`src/rtl/rsa_job_controller.sv`:
```
// rtl/rsa_job_controller.sv - job sequencer for the modular-exponentiation engine
// Screens degenerate moduli, launches the engine, and returns the result or a timeout error.
module rsa_job_controller #(
  parameter int WORDSIZE       = 16,
  parameter int TAG_W          = 4,
  parameter int TIMEOUT_CYCLES = 1024
) (
  input  logic                  clk,
  input  logic                  reset_n,
  input  logic                  req_valid,
  output logic                  req_ready,
  input  logic [2*WORDSIZE-1:0] req_base,
  input  logic [2*WORDSIZE-1:0] req_modulo,
  input  logic [2*WORDSIZE-1:0] req_exponent,
  input  logic [TAG_W-1:0]      req_tag,
  output logic                  resp_valid,
  input  logic                  resp_ready,
  output logic [2*WORDSIZE-1:0] resp_data,
  output logic                  resp_error,
  output logic [TAG_W-1:0]      resp_tag,
  output logic                  eng_start,
  output logic [2*WORDSIZE-1:0] eng_base,
  output logic [2*WORDSIZE-1:0] eng_modulo,
  output logic [2*WORDSIZE-1:0] eng_exponent,
  input  logic                  eng_finish,
  input  logic [2*WORDSIZE-1:0] eng_result
);

  localparam int W = 2 * WORDSIZE;
  localparam logic [15:0] TIMEOUT_LD = 16'(TIMEOUT_CYCLES);

  typedef enum logic [1:0] {
    S_IDLE    = 2'd0,
    S_LAUNCH  = 2'd1,
    S_WAIT    = 2'd2,
    S_RESPOND = 2'd3
  } state_e;

  state_e         state_q, state_d;
  logic [W-1:0]   base_q, base_d;
  logic [W-1:0]   mod_q, mod_d;
  logic [W-1:0]   exp_q, exp_d;
  logic [TAG_W-1:0] tag_q, tag_d;
  logic [W-1:0]   data_q, data_d;
  logic           err_q, err_d;
  logic [15:0]    cnt_q, cnt_d;

  always_ff @(posedge clk or negedge reset_n) begin
    if (!reset_n) begin
      state_q <= S_IDLE;
      base_q  <= '0;
      mod_q   <= '0;
      exp_q   <= '0;
      tag_q   <= '0;
      data_q  <= '0;
      err_q   <= 1'b0;
      cnt_q   <= '0;
    end else begin
      state_q <= state_d;
      base_q  <= base_d;
      mod_q   <= mod_d;
      exp_q   <= exp_d;
      tag_q   <= tag_d;
      data_q  <= data_d;
      err_q   <= err_d;
      cnt_q   <= cnt_d;
    end
  end

  always_comb begin
    state_d = state_q;
    base_d  = base_q;
    mod_d   = mod_q;
    exp_d   = exp_q;
    tag_d   = tag_q;
    data_d  = data_q;
    err_d   = err_q;
    cnt_d   = cnt_q;
    case (state_q)
      S_IDLE: begin
        if (req_valid) begin
          base_d = req_base;
          mod_d  = req_modulo;
          exp_d  = req_exponent;
          tag_d  = req_tag;
          data_d = '0;
          err_d  = (req_modulo == '0);
          // Moduli 0 and 1 have a fixed answer, so the engine is never started.
          if (req_modulo == '0 || req_modulo == W'(1)) begin
            state_d = S_RESPOND;
          end else begin
            state_d = S_LAUNCH;
          end
        end
      end
      S_LAUNCH: begin
        cnt_d   = TIMEOUT_LD;
        state_d = S_WAIT;
      end
      S_WAIT: begin
        // Finish is tested first so a result on the last allowed cycle still wins.
        if (eng_finish) begin
          data_d  = eng_result;
          err_d   = 1'b0;
          state_d = S_RESPOND;
        end else if (cnt_q <= 16'd1) begin
          data_d  = '0;
          err_d   = 1'b1;
          state_d = S_RESPOND;
        end else begin
          cnt_d = cnt_q - 16'd1;
        end
      end
      S_RESPOND: begin
        if (resp_ready) begin
          state_d = S_IDLE;
        end
      end
      default: state_d = S_IDLE;
    endcase
  end

  assign req_ready    = (state_q == S_IDLE);
  assign resp_valid   = (state_q == S_RESPOND);
  assign eng_start    = (state_q == S_LAUNCH);
  assign resp_data    = data_q;
  assign resp_error   = err_q;
  assign resp_tag     = tag_q;
  assign eng_base     = base_q;
  assign eng_modulo   = mod_q;
  assign eng_exponent = exp_q;

endmodule

```
`config.mk`:
```
export PLATFORM = asap7
export DESIGN_NAME = rsa_job_controller
export DESIGN_NICKNAME = d
export VERILOG_FILES = /design/src/rtl/rsa_job_controller.sv
export SDC_FILE = /design/constraint.sdc
export NUM_CORES = 1
export LEC_CHECK = 0
export ABC_AREA = 1
export BUFFER_PORTS_ARGS = -buffer_cell BUFx2_ASAP7_75t_R
export CORE_MARGIN = 1.2
export CORE_UTILIZATION = 50
export CORNER = TC
export CTS_CLUSTER_SIZE = 10
export DETAILED_ROUTE_END_ITERATION = 7
export MAX_ROUTING_LAYER = M5
export PLACE_DENSITY = 0.8
export SYNTH_ARGS = -nofsm -noshare
export SYNTH_HDL_FRONTEND = slang
export SYNTH_SLANG_ARGS = --single-unit
```
`constraint.sdc`:
```
# times in ps, capacitances in fF
create_clock -name clk -period 866 [get_ports clk]
set_clock_uncertainty 10 [all_clocks]
set_input_delay 129.9 -clock clk [delete_from_list [all_inputs] [get_ports clk]]
set_output_delay 129.9 -clock clk [all_outputs]
set_load 1 [all_outputs]
```
==> results of run 1 <==
worst max path at each step:
stage	startpoint	end	cells past startpoint
after global placement	state_q[1]	cnt_q[15]	7
final	state_q[1]	eng_start	3
after global routing	state_q[1]	eng_start	3
after floorplan	eng_finish	resp_data[10]	7
after CTS	state_q[1]	eng_start	3
after detailed placement	state_q[1]	cnt_q[15]	7
routing by layer:
metal  vias to the layer above  part of all wire, %  global-route usage [%]
M2                        3885                   35                    21.2
M7                           -                    0                       -
M1                        2866                    -                       -
M6                           0                    0                       -
M3                         525                   44                    17.7
M4                         193                   12                    4.73
M5                           0                  9.3                    5.27
per-stage QoR:
step	util (%)	total power (W)
3_3_place_gp	64.8	0.000889
2_1_floorplan	-	0.000758
3_5_place_dp	64.8	0.000896
4_1_cts	67.2	0.00107
6_report	67.4	0.00107
5_1_grt	67.4	0.00111
cells by family after synthesis:
kind of cell,count (synthesis),share of synthesized area [%]
compound gates,169,16.7
other cells,1,0.0425
flops,151,55.6
buf+inv,213,10.6
simple gates,190,17.0
registers in the layout (all words and copies together) (netlist names):
name,flops
resp_tag,4
eng_base,32
state_q,2
resp_error,1
resp_data,32
cnt_q,16
eng_modulo,32
eng_exponent,32
final cells by class:
type                    count  area share (%)
tie cells                 151            4.89
clock inverters            13           0.908
multi-input cells         359            25.7
repair buffers            276            15.3
clock buffers              19            2.60
flip-flops and latches    151            42.4
inverters                 181            5.89
well taps                 104            2.25
worst max-delay path: cells and delay by family, from the launching register on:
| family | cells | cell delay (ps) |
|---|---|---|
| flip-flops | 1 | 79 |
| AND/OR/NAND/NOR | 1 | 66 |
| buffers and inverters | 2 | 63 |
report_power, final:
part           internal, W  switching (W)  total, W
Sequential        0.000339      0.0000802  0.000419
Clock            0.0000910      0.0000856  0.000177
Combinational     0.000229       0.000243  0.000472
cells in the mapped netlist (5+ instances only):
library cell and instances:
DFFASRHQNx1 151, BUFx2 26, NOR2x1 136, AND3x1 5, OAI22x1 32, NAND2x1 20, OAI21x1 9, NAND2x2 6
AND4x1 5, AND2x2 9, AO21x1 117, INVx1 180, AOI21x1 9
cell usage in the layout, fill, tap and decap left out, types with 3 or more instances in the layout:
cell type | synthesis | routed
AND2x2 | 9 | 9
AND3x1 | 5 | 5
AND4x1 | 5 | 5
AO21x1 | 117 | 117
AOI21x1 | 9 | 9
BUFx10 | 0 | 17
BUFx2 | 26 | 273
DFFASRHQNx1 | 151 | 151
INVx1 | 180 | 180
INVx3 | 1 | 5
INVx4 | 0 | 3
INVx6 | 0 | 4
NAND2x1 | 20 | 20
NAND2x2 | 6 | 6
NOR2x1 | 136 | 136
NOR2x2 | 3 | 3
OAI21x1 | 9 | 9
OAI22x1 | 32 | 32
TIEHIx1 | 1 | 151
==> impl_results.md, run 1 <==
* Status: complete, no violations
* WHS Path Cells at 1
* Crit-path max FO at 12
* Worst slew pin tran at 256 ps
* Worst Setup Start Kind: flop
* Largest area contributor in the netlist: DFFASRHQNx1
* Worst Hold Slack at 45.2 ps
* Worst-Skew Late Latency at 85 ps
* Post-Syn Area at slightly above 100 sq um
* First-pass GRT wire length at between 3000 and 4000 um
* M4 WL at about 280 um
* Post-Place Setup Slack at 448 ps
* R2R setup slack at roughly 450 ps
* Final Max Tran Viols at 0
* Crit end category: output port
* CTS buffer count at 17
* TritonRoute pass-1 iters at 3
* Setup tns final at 0 ps
* Fmax at about 2300 MHz
* RR Startpoint: state_q[1]
* DR DRC count at 0
* Sink Count at approximately 150
* Tmin final at 436 ps
* Clk buf depth at 2
* Cell row count at 52
* Share of layout cells above drive strength 1 at between 20% and 30%
* DIE WIDTH at 16.7 um
* Arr. time, crit path at 297 ps
* M2 wire length at about 790 um
* Hold_sp: resp_data[3]
* Final Setup Violations at 0
* PD cells at between 7000 and 8000 mW/mm^2
* Height of the die at about 17 um
* Starting Density at around half
* Synthesized area per cell at between 0.1 and 0.15 sq um
* Setup Buffers After CTS at 0
* CP Data Required Time at slightly above 700 ps
* Area occupied by registers at approximately 57 sq um
* Placed cell area at approximately 130 sq um
* Core ar. at between 200 and 250 sq um
* Max stage delay on crit path at 79 ps
* Leakage at 84.7 nW
* Total wire length at roughly 2300 um
* Slowest CP cell: DFFASRHQNx1
* Hold_buf cts at 0
* Routed length per placed instance at approximately 1.8 um
* Synth Warn # at 1
* Area Overhead vs Synth at 31.1%
* Detailed placer's ending HPWL at 1750 um
* Most common flop cell mapped by yosys: DFFASRHQNx1
* Worst slew margin at about a fifth
* Via count at ~7.5k
* Post-synthesis sequential area ratio at between 50% and 60%
* Worst r2r path cells at 7
* Synth cell types at 23
* Yosys top cell area share at between 50% and 60%
* Footprint of the multi-input gates at 34.7 sq um
* Clock Root Buffer: BUFx4
* Total gr overflow at 0
* CTS tree: built
* Final Cell Area at approximately 130 sq um
* Hold EP: resp_data[3]
* Worst Setup Path Type: flop to output port
* Largest net degree at the start of global routing at between 200 and 250
* Setup ws final at ~430 ps
* Vias in the first global route at between 6k and 7k
* Ant diodes at 0
* RSZ-0062 raised after global routing: no
* Finished Layout Cells at between 1k and 1.5k
* Final hold vios at 0
* GRT Overall Usage at between 10 and 15%
* Seq cells post-synth at 151
* First DRT Iteration DRCs at 210
* Final nets at approximately 1.3k
* Placed Cells at between 1k and 1.5k
* Gpl congestion at roughly 0.60
* Worst-path clk slew at 16 ps
* Io pins at between 200 and 300
* Tcrit/Tclk final at just over 50%
* Top post-synthesis cells by area: DFFASRHQNx1 (56%), NOR2x1 (12%), AO21x1 (9.9%)
* Worst min-delay path class: flop to flop
* CTS H-tree lvls at 4
* Port-buffer cells at 272
* Fill cell count at 1102
* Peak supply drop at about 2 mV
* ANT nets after route at 0
* Max-Cap Viols at 0
* Async set or reset register ratio after synthesis at 100%
* CTS resizes at 0
* Via density at 5.96
* Reg2reg end: cnt_q[15]
* Worst-path cell chain: INVx3 > NOR2x1 > BUFx2
* M3 Wirelength at 995 um
* Mapped Cells at just over 700
* Die ar. at ~280 sq um
No activity file was read; power rests on OpenSTA's default activity.
==> inputs of run 2 (changes only) <==
--- a/config.mk
+++ b/config.mk
@@ -8,12 +8,12 @@
 export ABC_AREA = 1
 export BUFFER_PORTS_ARGS = -buffer_cell BUFx2_ASAP7_75t_R
 export CORE_MARGIN = 1.2
-export CORE_UTILIZATION = 50
+export CORE_UTILIZATION = 47
 export CORNER = TC
 export CTS_CLUSTER_SIZE = 10
 export DETAILED_ROUTE_END_ITERATION = 7
 export MAX_ROUTING_LAYER = M5
-export PLACE_DENSITY = 0.8
+export PLACE_DENSITY = 0.79
 export SYNTH_ARGS = -nofsm -noshare
 export SYNTH_HDL_FRONTEND = slang
 export SYNTH_SLANG_ARGS = --single-unit
==> constraint.sdc (replaced) <==
# times in ps, capacitances in fF
create_clock -name clk -period 382 [get_ports clk]
set_clock_uncertainty 10 [all_clocks]
set_input_delay 57.3 -clock clk [delete_from_list [all_inputs] [get_ports clk]]
set_output_delay 57.3 -clock clk [all_outputs]
set_load 1 [all_outputs]
==> impl_results.md, run 2 (same netlist as run 1, synthesis figures left out) <==
* Status: complete, but fails checks
* Violated checks: max-slew violations, negative setup slack
* Final Max Tran Viols at 21
* Fmax at 2550 MHz
* Finished Layout Cells at 1516
* Setup Buffers After CTS at 0
* Via density at roughly 5.9
* Max-Cap Viols at 0
* Port-buffer cells at 272
* PD cells at approximately 16000 mW/mm^2
* Worst slew pin tran at ~330 ps
* Net switching power at between 0.0009 and 0.001 W
* Detailed placer's ending HPWL at 1760 um
* Worst Setup Start Kind: flop
* Ant diodes at 0
* Placed Cells at 1232
* Clk network pwr share at approximately 16%
* GRT M4 Usage at under 10%
* Starting Density at a little under half
* Max stage delay on crit path at about 80 ps
* Final Setup Violations at 14
* Seq pwr share at a little under two fifths
* TritonRoute pass-1 iters at 4
* RSZ-0062 raised after global routing: no
* Routing usage on M3 at a little under a quarter
* Final nets at ~1.5k
* CP Data Required Time at between 400 and 500 ps
* Commonest non-fill, non-tap cell in the layout: BUFx2
* RR Startpoint: state_q[1]
* CTS buffer count at 17
* CTS tree: built
* Crit end category: flop
* Setup tns final at -55.9 ps
* First DRT Iteration DRCs at slightly below 200
* Tmin final at about 390 ps
* Share of layout cells above drive strength 1 at 41.7%
* DR DRC count at 0
* Critical Path Start: state_q[1]
* Via count at 8945
* Worst Setup Path Type: flop to flop
* Peak supply drop at 5.89 mV
* Crit-path max FO at between 100 and 150
* Arr. time, crit path at roughly 460 ps
* ANT nets after route at 0
* Sink Count at roughly 150
* CTS H-tree lvls at 4
* Clk buf depth at 2
* Commonest cells after routing, fill and taps aside: BUFx2 (525), INVx1 (180), DFFASRHQNx1 (151), TIEHIx1 (151), NOR2x1 (136)
* M2 Usage GRT at 22.2%
* CP bufs+invs at 1
* GRT Overall Usage at 14.2%
* Worst min-delay path class: primary input to asynchronous set/reset pin
* Vias in the first global route at ~8.5k
* Height of the die at approximately 17 um
* Area Overhead vs Synth at 50.1%
* Sw frac at between 30% and 40%
* Delay-heaviest family, CP: simple AND/OR/NAND/NOR gates
* Final hold vios at 0
* Internal power at about 0.0015 W
* Io pins at between 200 and 300
* Total wire length at 2760 um
* Total gr overflow at 0
* Worst slew margin at -2.24%
* Leakage at 103 nW
* Setup ws final at -9.75 ps
* Routed length per placed instance at 1.82 um
* First-pass GRT wire length at roughly 4200 um
* Worst-path cell chain: AND3x1 > BUFx24 > NOR2x1 > AO21x1
* Gpl congestion at 0.600
* Gr busiest metal: M3
* Worst-Skew Late Latency at slightly below 90 ps
* Tcrit/Tclk final at 103%
* Largest net degree at the start of global routing at between 100 and 150
* Cell row count at between 50 and 60
* Core ar. at 215 sq um
* DIE WIDTH at around 17 um
* Comb pwr share at 46.1%
* Slowest CP cell: DFFASRHQNx1
* Clock Root Buffer: BUFx4
* Worst-path clk slew at between 15 and 20 ps
* Die ar. at between 200 and 300 sq um
run 2: power by group through the flow:
stage | clock (W) | combinational [W] | sequential (W)
after global placement | 0 | 0.00108 | 0.000957
after detailed placement | 0 | 0.00109 | 0.000959
after global routing | 0.000416 | 0.00122 | 0.000970
final | 0.000398 | 0.00116 | 0.000957
after CTS | 0.000403 | 0.00113 | 0.000951
after floorplan | 0 | 0.000781 | 0.000937
run 2: tightest hold or removal path: stages:
cell	delay, ps
BUFx2	13
BUFx2	15
BUFx4	39
run 2: repair_timing:
item	CTS	global route
endpoints found under the hold margin	176	36
hold buffers	217	36
gates resized for setup	0	0
run 2: area by class of cell:
class                           instances  area, sq um
Fill cell                             946         60.4
Sequential cell                       151         57.2
Timing Repair Buffer                  535         40.0
Multi-Input combinational cell        359         34.7
Inverter                              181         7.95
Tie cell                              151         6.60
Clock buffer                           18         3.44
Tap cell                              108         3.15
Clock inverter                         13         1.43
run 2: path summary, 6_finish.rpt:
| check | cells past startpoint | slack, ps | end |
|---|---|---|---|
| worst max-delay path | 4 | -10 | eng_base[14] |
| worst min-delay path | 3 | 3 | cnt_q[11] |
| worst max register to register | 4 | -10 | eng_base[14] |
| worst min register to register | 1 | 45 | resp_data[7] |
| max in group asynchronous | 4 | 258 | eng_base[30] |
| min in group clk | 3 | 4 | eng_modulo[0] |
run 2: stage by stage:
step / worst slack, ps / hold slack [ps] / util (%) / total power [W] / cell area, sq um
floorplan: 87.6 / 26.1 / - / 0.00172 / 110
global placement: 60.9 / 46.0 / 61.0 / 0.00204 / 131
detailed placement: 56.7 / 45.7 / 61.0 / 0.00205 / 131
CTS: 34.7 / 0.0189 / 70.7 / 0.00249 / 152
global route: 23.5 / 0.0275 / 71.9 / 0.00260 / 155
finish: -9.75 / 3.18 / 71.9 / 0.00251 / 155
run 2: routing by layer:
metal  vias up  routed length, um
M1        3383                  -
M2        4634                884
M3         741               1400
M4         187                308
M5           0                168
M6           0                  0
M7           -                  0
